$ cat src/rtl/instr_mem_loader.sv
// LC2K instruction memory loader.
// Assembles big-endian words from a byte stream and writes them from addr 0.
module instr_mem_loader #(
  parameter int ADDR_WIDTH = 4
) (
  input  logic                  clk,
  input  logic                  reset,
  input  logic                  start,
  input  logic [7:0]            in_data,
  input  logic                  in_valid,
  output logic                  in_ready,
  output logic                  wr_en,
  output logic [ADDR_WIDTH-1:0] wr_addr,
  output logic [31:0]           wr_data,
  output logic                  cpu_hold,
  output logic                  done,
  output logic                  error,
  output logic [ADDR_WIDTH:0]   words_loaded
);

  localparam int WLW = ADDR_WIDTH + 1;
  localparam logic [16:0] DEPTH = 17'(1 << ADDR_WIDTH);

  typedef enum logic [2:0] {
    S_IDLE,
    S_HDR,
    S_DATA,
    S_WRITE,
    S_DONE,
    S_ERR
  } state_t;

  state_t state, state_n;

  logic [1:0]     idx;
  logic [7:0]     hdr_hi;
  logic [15:0]    cnt;
  logic [23:0]    sh;
  logic [WLW-1:0] wl;

  logic           xfer;
  logic [15:0]    hdr_word;
  logic [WLW-1:0] wl_inc;
  logic           last_word;
  logic           restart;

  assign xfer      = in_valid && in_ready;
  assign hdr_word  = {hdr_hi, in_data};
  assign wl_inc    = wl + 1'b1;
  assign last_word = ({{(16-WLW){1'b0}}, wl_inc} == cnt);
  assign restart   = start &&
                     (state == S_IDLE || state == S_DONE || state == S_ERR);

  assign in_ready     = (state == S_HDR) || (state == S_DATA);
  assign wr_en        = (state == S_WRITE);
  assign cpu_hold     = (state != S_DONE);
  assign done         = (state == S_DONE);
  assign error        = (state == S_ERR);
  assign words_loaded = wl;

  // State register
  always_ff @(posedge clk) begin
    if (reset) state <= S_IDLE;
    else       state <= state_n;
  end

  // Next-state decode
  always_comb begin
    state_n = state;
    unique case (state)
      S_IDLE: if (start) state_n = S_HDR;
      S_HDR: begin
        if (xfer && idx == 2'd1) begin
          if (hdr_word == 16'd0)
            state_n = S_DONE;
          else if ({1'b0, hdr_word} > DEPTH)
            state_n = S_ERR;
          else
            state_n = S_DATA;
        end
      end
      S_DATA:  if (xfer && idx == 2'd3) state_n = S_WRITE;
      S_WRITE: state_n = last_word ? S_DONE : S_DATA;
      S_DONE:  if (start) state_n = S_HDR;
      S_ERR:   if (start) state_n = S_HDR;
      default: state_n = S_IDLE;
    endcase
  end

  // Byte assembly, header capture, write port and word counter
  always_ff @(posedge clk) begin
    if (reset) begin
      idx     <= 2'd0;
      hdr_hi  <= 8'd0;
      cnt     <= 16'd0;
      sh      <= 24'd0;
      wl      <= '0;
      wr_addr <= '0;
      wr_data <= 32'd0;
    end else begin
      if (restart) begin
        idx <= 2'd0;
        wl  <= '0;
      end
      if (xfer) begin
        idx <= idx + 2'd1;
        if (state == S_HDR) begin
          if (idx == 2'd0) begin
            hdr_hi <= in_data;
          end else begin
            cnt <= hdr_word;
            idx <= 2'd0;
          end
        end else begin
          if (idx == 2'd3) begin
            wr_data <= {sh, in_data};
            wr_addr <= wl[ADDR_WIDTH-1:0];
          end else begin
            sh <= {sh[15:0], in_data};
          end
        end
      end
      if (state == S_WRITE) wl <= wl_inc;
    end
  end

endmodule

$ cat config.mk
export PLATFORM = ihp-sg13g2
export DESIGN_NAME = instr_mem_loader
export DESIGN_NICKNAME = d
export VERILOG_FILES = /design/src/rtl/instr_mem_loader.sv
export SDC_FILE = /design/constraint.sdc
export NUM_CORES = 1
export LEC_CHECK = 0
export ABC_CLOCK_PERIOD_IN_PS = 1170
export CORE_UTILIZATION = 50
export CTS_CLUSTER_SIZE = 8
export DETAILED_ROUTE_END_ITERATION = 12
export DONT_BUFFER_PORTS = 1
export GPL_ROUTABILITY_DRIVEN = 0
export PLACE_DENSITY = 0.68
export SYNTH_ARGS = -nofsm -noshare
export SYNTH_HDL_FRONTEND = slang
export SYNTH_SLANG_ARGS = --single-unit
$ cat constraint.sdc
create_clock -name clk -period 1.17 [get_ports clk]
set_input_delay 0.1755 -clock clk [delete_from_list [all_inputs] [get_ports clk]]
set_output_delay 0.1755 -clock clk [all_outputs]
set_load 0.02 [all_outputs]
==> metrics.yaml, run 1 <==
drt_iter0_drc: 182
io_pins: 58
hold_buffers: 8
synth_xor_area_share_pct: 1.61
tap_cells: 0
h-tree-depth: 4
place_hpwl_um: 10300
layout_common_cells: "nand2_1, a21oi_1, tiehi"
viasPerCell: 5.58
drc: 0
whs_endpoint: "idx[0]"
grt_pass1_vias: 3517
wirelength_um: 14800
vias: 3511
synth_seq_cells: 94
r2r-end: "hdr_hi[4]"
grt_use_total_pct: 7.79
post_drt_wl_per_cell_um: 23.5
clock_latency_ns: 0.33
synth-compound-area-share_pct: 12.2
core_mm2: 0.0158
p_sw_share_pct: 14.4
switching_power_mw: 0.933
syn2layout_area_growth_pct: 17.8
start_util_pct: 51.2
grt.overflow.total: 0
p_int_mw: 5.54
clockRootBuffer: "buf_4"
drive_above_1_share_pct: 11.0
slew_headroom_pct: 91.2
power_density_mw_per_mm2: 678
ir_worst_vdd_mv: 22.1
holdWs_ns: -0.0787
period_needed_ns: 1.15
final_area_mm2: 0.00954
syn-cell-area_mm2: 0.00810
path_class: "flop to flop"
firstDrtPassIters: 5
ys_seq_area_share_pct: 56.9
fmax_ghz: 0.870
combPwrFrac_pct: 4.2
pwr-share-seq_pct: 68.0
grt_max_degree: 94
die-area_mm2: 0.0263
hold_viol_final: 93
fill_cells: 845
crit_fanout: 8
antenna_left: 0
end_kind: "flop"
synth_flop_cell: "dfrbpq_1"
muxShareOfSynthArea_pct: 0.224
drv_fanout: 1
nets: 641
hp-class: "input pin to flop"
skew_ns: 0.00296
fp-row-count: 33
grt_pass1_wl_um: 23600
status: "finished with violations"
period_share_pct: 98.2
r2r-start: "state[0]"
fp.dieH_um: 162
clkPwrFrac_pct: 27.8
rsz0062_at_grt: "true"
tightest_slew_ns: 0.220
power_mw: 6.47
antenna_found_initial: 0
cts_buffers: 17
layout_commonest_cell: "nand2_1"
yosysUniqueCellTypes: 35
yosys_warnings: 1
diodes: 0
whs_path_depth: 1
path_clk_slew_ns: 0.04
dpl_cell_area_mm2: 0.00866
required_ns: 1.37
dp_cells: 581
cts_tree: "built"
port_buffers: 0
cts_sinks: 94
maxSlewViolCount: 0
synth_comb_area_leader: "simple AND/OR/NAND/NOR gates"
drv_cap: 0
synthCells: 482
r2r_cells: 7
violations: "hold timing, fanout limit"
cp_data_arrival_time_ns: 1.35
cts_buffer_depth: 2
finalSetupViolations: 0
fp.dieW_um: 162
synth-simple-area-share_pct: 23.2
regToRegSetupSlack_ns: 0.02
finalNonFillerCells: 629
crit_path_start_kind: "flop"
power.static_leakage_nw: 432
min-delay-start: "reset"
syn_avg_cell_area_um2: 16.8
## critical path, stage by stage (launching register included)
cell	delay, ns
dfrbpq_2	0.22
nor2b_2	0.13
buf_2	0.10
nand2b_2	0.09
nor4_2	0.16
buf_4	0.16
nand2_1	0.07
a21oi_1	0.08
## logic make-up (layout without fill, tap and decap cells)
logic type | Yosys count | count (layout)
AOI/OAI and AO/OA | 108 | 108
xor gates and xnor gates | 9 | 9
buffers and inverters | 39 | 93
DFF | 94 | 94
muxes | 1 | 1
other | 1 | 94
and+or+nand+nor | 230 | 230
## metrics by stage
step / worst slack [ns] / TNS (ns) / utilization (%)
5_1_grt: -0.0649 / -0.527 / 60.4
3_3_place_gp: 0.0255 / 0 / 54.8
2_1_floorplan: 0.0931 / 0 / -
6_report: 0.0211 / 0 / 60.4
3_5_place_dp: 0.0141 / 0 / 54.8
4_1_cts: 0.0152 / 0 / 58.7
## flip-flops by register name (all words and copies together), names as in the netlist
name / count
sh: 24
state: 3
wr_data: 32
hdr_hi: 8
words_loaded: 5
wr_addr: 4
idx: 2
cnt: 16
## Yosys cell counts (2+ instances only)
library cell    n  area share [%]
and4_1          2            0.36
nor4_1          8             1.1
buf_8           6             1.7
buf_4           8             1.4
nor2_2          2            0.27
and3_1          2            0.31
buf_1          13             1.2
a21oi_1        99              11
nor2b_1         5            0.56
o21ai_1         7            0.78
nand2b_1       18             2.0
inv_1           6            0.40
nand4_1         3            0.40
nand2_1       155              14
xnor2_1         8             1.4
dfrbpq_1       94              57
and2_1          4            0.45
nor2_1         11            0.99
nor3_1          4            0.45
nand3b_1        5            0.78
nand3_1         5            0.56
buf_2           4            0.45
## repair_timing
item | 4_1_cts | 5_1_grt
setup endpoints to repair | 5 | 86
setup buffers | 2 | 19
pin swaps | 0 | 10
resized for setup | 12 | 30
endpoints found under the hold margin | 92 | 25
## worst max path at each step
stage / startpoint / endpoint / cells past startpoint
after CTS: state[0] / wr_en / 4
after floorplan: words_loaded[0] / state[1] / 6
after global routing: state[0] / hdr_hi[4] / 7
after global placement: state[0] / state[2] / 6
final: state[0] / hdr_hi[4] / 7
after detailed placement: state[0] / state[2] / 6
## per-layer routing
layer	track usage (%)	up-vias	wire, um	part of all wire, %
Metal4	0	0	352	2.4
Metal2	19.5	1576	7730	52
Metal5	0	-	0	0
Metal3	12.5	57	6730	45
Metal1	-	1878	-	-
## power groups by stage
stage / clock [mW] / sequential, mW / combinational, mW
after floorplan: 0 / 4.44 / 0.175
after global placement: 0 / 4.44 / 0.169
after detailed placement: 0 / 4.44 / 0.170
after CTS: 1.85 / 4.40 / 0.227
after global routing: 1.96 / 4.40 / 0.297
final: 1.80 / 4.40 / 0.271
## cell type report
class	count	area (um^2)	share of cell area, %
multi-input cells	348	3030	31.8
clock inverters	2	10.9	0.114
tie cells	94	682	7.15
flip-flops and latches	94	4620	48.4
clock buffers	17	392	4.11
repair buffers	67	766	8.02
inverters	7	41.7	0.437
No activity file was read; power rests on OpenSTA's default activity.
==> run 2: changes to the inputs <==
--- a/config.mk
+++ b/config.mk
@@ -11,6 +11,7 @@
 export DETAILED_ROUTE_END_ITERATION = 12
 export DONT_BUFFER_PORTS = 1
 export GPL_ROUTABILITY_DRIVEN = 0
+export HOLD_SLACK_MARGIN = 0.06
 export PLACE_DENSITY = 0.68
 export SYNTH_ARGS = -nofsm -noshare
 export SYNTH_HDL_FRONTEND = slang
==> metrics.yaml, run 2 (synthesized netlist as in run 1, its figures left out) <==
status: "finished with violations"  # unchanged
cp_common_cell: "buf_2"
grt_pass1_vias: 3530  # was 3,517
dp_cells: 581  # unchanged
drive_above_1_share_pct: 10.9  # was 11.0%
cp_data_arrival_time_ns: 1.36  # was 1.35 ns
clockRootBuffer: "buf_4"  # unchanged
fp-row-count: 33  # unchanged
holdWs_ns: -0.0880  # was -0.0787 ns
period_share_pct: 98.7  # was 98.2%
final_area_mm2: 0.00958  # was 0.00954 mm^2
path_clk_slew_ns: 0.04  # about the same
layout_commonest_cell: "nand2_1"  # unchanged
drc: 0  # unchanged
layout_common_cells: "nand2_1, a21oi_1, tiehi"  # unchanged
grt_max_degree: 94  # unchanged
crit_path_start_kind: "flop"  # unchanged
start_util_pct: 51.2  # unchanged
dpl_cell_area_mm2: 0.00866  # unchanged
antenna_found_initial: 0  # unchanged
fill_cells: 842  # was 845
place_hpwl_um: 10300  # unchanged
drt_iter0_drc: 191  # was 182
period_needed_ns: 1.15  # about the same
core_mm2: 0.0158  # unchanged
power.static_leakage_nw: 431  # was 432 nW
hold_buffers: 10  # was 8
cts_buffer_depth: 2  # unchanged
grt_use_total_pct: 7.81  # was 7.79%
finalNonFillerCells: 632  # was 629
reg_top3: "wr_data x32, sh x24, cnt x16"  # unchanged
h-tree-depth: 4  # unchanged
fp.dieH_um: 162  # unchanged
cts_sinks: 94  # unchanged
nets: 644  # was 641
drv_cap: 0  # unchanged
largest_register_ffs: 32  # unchanged
r2r_cells: 8  # was 7
antenna_left: 0  # unchanged
crit_fanout: 5  # was 8
post_drt_wl_per_cell_um: 23.6  # was 23.5 um
io_pins: 58  # unchanged
grt.overflow.total: 0  # unchanged
path_delay_family: "buffers and inverters"  # was simple AND/OR/NAND/NOR gates
ir_worst_vdd_mv: 22.1  # about the same
clock_latency_ns: 0.33  # about the same
cts_tree: "built"  # unchanged
crit_chain: "buf_8 > xnor2_1 > nor2_2 > buf_2 > a221oi_1 > buf_2 > nor2b_1 > a21oi_1"  # was nor2b_2 > buf_2 > nand2b_2 > nor4_2 > buf_4 > nand2_1 > a21oi_1
power_mw: 6.48  # was 6.47 mW
violations: "hold timing, fanout limit"  # unchanged
cp_slowest_cell: "dfrbpq_2"  # unchanged
cts_buffers: 17  # unchanged
whs_path_depth: 1  # unchanged
fp.dieW_um: 162  # unchanged
tap_cells: 0  # unchanged
maxSlewViolCount: 0  # unchanged
wirelength_um: 14900  # was 14,800 um
die-area_mm2: 0.0263  # unchanged
power_density_mw_per_mm2: 676  # was 678 mW/mm^2
diodes: 0  # unchanged
finalSetupViolations: 0  # unchanged
grt_pass1_wl_um: 23600  # about the same
hold_viol_final: 92  # was 93
slew_headroom_pct: 90.9  # was 91.2%
top_register: "wr_data"  # unchanged
vias: 3519  # was 3,511
cp_num_buf_inv: 3  # was 2
tightest_slew_ns: 0.228  # was 0.220 ns
cp_num_cells: 8  # was 7
syn2layout_area_growth_pct: 18.3  # was 17.8%
cpPeakStageDelay_ns: 0.22  # about the same
port_buffers: 0  # unchanged
firstDrtPassIters: 4  # was 5
end_kind: "flop"  # unchanged
fmax_ghz: 0.866  # was 0.870 GHz
drv_fanout: 1  # unchanged
required_ns: 1.38  # was 1.37 ns
skew_ns: 0.00302  # was 0.00296 ns
setup_tns_ns: 0  # unchanged
hp-class: "input pin to flop"  # unchanged
rsz0062_at_grt: "true"  # unchanged
post-route-util_pct: 60.6  # was 60.4%
path_class: "flop to flop"  # unchanged
viasPerCell: 5.57  # was 5.58
## run 2: cell count changes in the layout (fill, tap and decap cells not counted)
cell,before,now
dlygate4sd3_1,8,10
buf_1,29,30
## run 2: final timing paths
| check | start | end | slack [ns] |
|---|---|---|---|
| worst max-delay path | state[0] | state[2] | 0.02 |
| worst min-delay path | reset | idx[0] | -0.09 |
| worst max register to register | state[0] | state[2] | 0.02 |
| worst min register to register | sh[21] | wr_data[29] | 0.29 |
## run 2: worst register-to-register path, stage by stage (launching register included)
cell,delay (ns)
dfrbpq_2,0.22
buf_8,0.09
xnor2_1,0.11
nor2_2,0.08
buf_2,0.09
a221oi_1,0.14
buf_2,0.13
nor2b_1,0.10
a21oi_1,0.08
## run 2: routing by layer
| layer | vias to the layer above | track usage (%) | wire length, um |
|---|---|---|---|
| Metal1 | 1884 | - | - |
| Metal2 | 1583 | 19.5 | 7880 |
| Metal3 | 50 | 12.5 | 6730 |
| Metal4 | 2 | 0 | 289 |
| Metal5 | - | 0 | 6 |
## run 2: through the flow
step	setup slack, ns	hold slack (ns)
finish	0.0155	-0.0880
global route	-0.0649	-0.0303
CTS	0.0152	-0.0643
detailed placement	0.0141	0.286
global placement	0.0255	0.282
floorplan	0.0931	0.273
## run 2: final cells by class
class / instances / area [um^2] / area share, %
Clock inverter: 2 / 10.9 / 0.114
Sequential cell: 94 / 4620 / 48.2
Multi-Input combinational cell: 348 / 3030 / 31.7
Timing Repair Buffer: 70 / 806 / 8.41
Tie cell: 94 / 682 / 7.12
Clock buffer: 17 / 392 / 4.09
Inverter: 7 / 41.7 / 0.436
## run 2: what timing repair did
item / CTS / global route
gates resized for setup: 12 / 30
pin swaps: 0 / 10
setup buffers: 2 / 20
endpoints found under the hold margin: 94 / 92
setup endpoints to repair: 5 / 86
## run 2: power by group
| part | switching (mW) | internal [mW] | total, mW |
|---|---|---|---|
| sequential | 0.0177 | 4.38 | 4.40 |
| combinational | 0.149 | 0.126 | 0.275 |
| clock | 0.771 | 1.04 | 1.81 |
==> run 3: changes to the inputs <==
--- a/config.mk
+++ b/config.mk
@@ -11,6 +11,7 @@
 export DETAILED_ROUTE_END_ITERATION = 12
 export DONT_BUFFER_PORTS = 1
 export GPL_ROUTABILITY_DRIVEN = 0
+export GPL_TIMING_DRIVEN = 1
 export HOLD_SLACK_MARGIN = 0.06
 export PLACE_DENSITY = 0.68
 export SYNTH_ARGS = -nofsm -noshare
==> constraint.sdc (replaced) <==
create_clock -name clk -period 1.17 [get_ports clk]
set_input_delay 0.234 -clock clk [delete_from_list [all_inputs] [get_ports clk]]
set_output_delay 0.234 -clock clk [all_outputs]
set_load 0.02 [all_outputs]
==> metrics.yaml, run 3 (synthesized netlist as in run 1, its figures left out) <==
status: "finished with violations"  # unchanged
violations: "fanout limit"  # was hold timing, fanout limit
regToRegSetupSlack_ns: 0.05  # was 0.02 ns
tightest_slew_ns: 0.318  # was 0.228 ns
dpl_cell_area_mm2: 0.00871  # was 0.00866 mm^2
cts_tree: "built"  # unchanged
highest-signal-layer: "Metal4"  # was Metal5
tap_cells: 0  # unchanged
cts_buffers: 17  # unchanged
end_kind: "primary output"  # was flop
hp-class: "input pin to flop"  # unchanged
required_ns: 0.94  # was 1.38 ns
cts_sinks: 94  # unchanged
hold_viol_final: 0  # was 92
drv_fanout: 3  # was 1
slew_headroom_pct: 87.3  # was 90.9%
path_class: "flop to primary output"  # was flop to flop
viasPerCell: 5.62  # was 5.57
drv_cap: 0  # unchanged
fp.dieH_um: 162  # unchanged
period_needed_ns: 1.17  # was 1.15 ns
clock_latency_ns: 0.33  # about the same
route.metal4.wl_um: 290  # was 289 um
die-area_mm2: 0.0263  # unchanged
top_register: "wr_data"  # unchanged
start_util_pct: 51.2  # unchanged
grt_pass1_vias: 3610  # was 3,530
setup_tns_ns: 0  # unchanged
combPwrFrac_pct: 4.6  # was 4.2%
min-delay-start: "in_valid"  # was reset
startpoint: "state[0]"  # unchanged
wirelength_um: 15100  # was 14,900 um
rsz0062_at_grt: "true"  # unchanged
power_density_mw_per_mm2: 675  # was 676 mW/mm^2
skew_ns: 0.00385  # was 0.00302 ns
finalSetupViolations: 0  # unchanged
drc: 0  # unchanged
crit_fanout: 4  # was 5
cp_data_arrival_time_ns: 0.94  # was 1.36 ns
largest_register_ffs: 32  # unchanged
fmax_ghz: 0.855  # was 0.866 GHz
vias: 3573  # was 3,519
diodes: 0  # unchanged
cts_buffer_depth: 2  # unchanged
fp.dieW_um: 162  # unchanged
p_sw_share_pct: 15.1  # was 14.5%
grt_pass1_wl_um: 23500  # was 23,600 um
switching_power_mw: 0.986  # was 0.938 mW
layout_common_cells: "nand2_1, a21oi_1, tiehi"  # unchanged
path_clk_slew_ns: 0.04  # about the same
drt_iter0_drc: 144  # was 191
firstDrtPassIters: 4  # unchanged
layout_commonest_cell: "nand2_1"  # unchanged
grt.overflow.total: 0  # unchanged
fp-row-count: 33  # unchanged
reg_top3: "wr_data x32, sh x24, cnt x16"  # unchanged
power.static_leakage_nw: 424  # was 431 nW
metal2_length_um: 8070  # was 7880 um
grt_use_total_pct: 7.80  # was 7.81%
syn2layout_area_growth_pct: 19.3  # was 18.3%
antenna_found_initial: 0  # unchanged
drive_above_1_share_pct: 10.4  # was 10.9%
grt_max_degree: 94  # unchanged
clkPwrFrac_pct: 28.0  # was 27.9%
final_area_mm2: 0.00966  # was 0.00958 mm^2
h-tree-depth: 4  # unchanged
clockRootBuffer: "buf_4"  # unchanged
r2r-start: "state[1]"  # was state[0]
crit_path_start_kind: "flop"  # unchanged
io_pins: 58  # unchanged
maxSlewViolCount: 0  # unchanged
post_drt_wl_per_cell_um: 23.8  # was 23.6 um
nets: 648  # was 644
place_hpwl_um: 10300  # about the same
ir_worst_vdd_mv: 73.3  # was 22.1 mV
port_buffers: 0  # unchanged
core_mm2: 0.0158  # unchanged
p_int_mw: 5.54  # about the same
power_mw: 6.53  # was 6.48 mW
route.metal3.wl_um: 6780  # was 6730 um
antenna_left: 0  # unchanged
pwr-share-seq_pct: 67.4  # was 67.9%
period_share_pct: 100  # was 98.7%
==> run 3: worst max-delay path, stage by stage, from the launching register on <==
cell,delay [ns]
dfrbpq_2,0.21
buf_8,0.08
xnor2_1,0.11
nor2_2,0.10
buf_8,0.10
==> run 3: what timing repair did <==
item                                   4_1_cts  5_1_grt
pin swaps                                    2       11
setup buffers                                9       13
hold buffers                                 8        4
endpoints found under the hold margin       92        7
setup endpoints to repair                    5       68
resized for setup                           15       19
==> run 3: metrics by stage <==
step	utilization, %	setup slack (ns)	hold slack, ns	instances
after floorplan	-	0.0931	0.273	575
after global placement	55.1	0.0366	0.281	585
after detailed placement	55.1	0.0257	0.284	585
after CTS	59.4	-0.00597	-0.0262	621
after global routing	61.1	-0.0723	0.106	636
final	61.1	0.000407	0.102	636
==> run 3: final cells by class <==
cell class / count / area [um^2]
fillers: 841 / 6140
tie cells: 94 / 682
clock buffers: 17 / 392
inverters: 7 / 43.5
clock inverters: 2 / 10.9
multi-input cells: 348 / 3060
flip-flops and latches: 94 / 4610
repair buffers: 74 / 865
==> run 3: path summary, 6_finish.rpt <==
kind                  to  cells past startpoint
max             in_ready                      4
min reg2reg  wr_data[25]                      2
max reg2reg   wr_data[8]                      7
min               idx[0]                      3
==> run 3: per-layer routing <==
metal	up-vias	global-route usage [%]
Metal1	1886	-
Metal2	1634	19.5
Metal3	53	12.5
Metal4	0	0
Metal5	-	0
==> run 3: power by group through the flow <==
stage	combinational, mW	clock, mW	sequential [mW]
2_1_floorplan	0.175	0	4.44
3_3_place_gp	0.169	0	4.44
3_5_place_dp	0.170	0	4.44
4_1_cts	0.234	1.86	4.40
5_1_grt	0.333	1.98	4.40
6_report	0.301	1.83	4.40
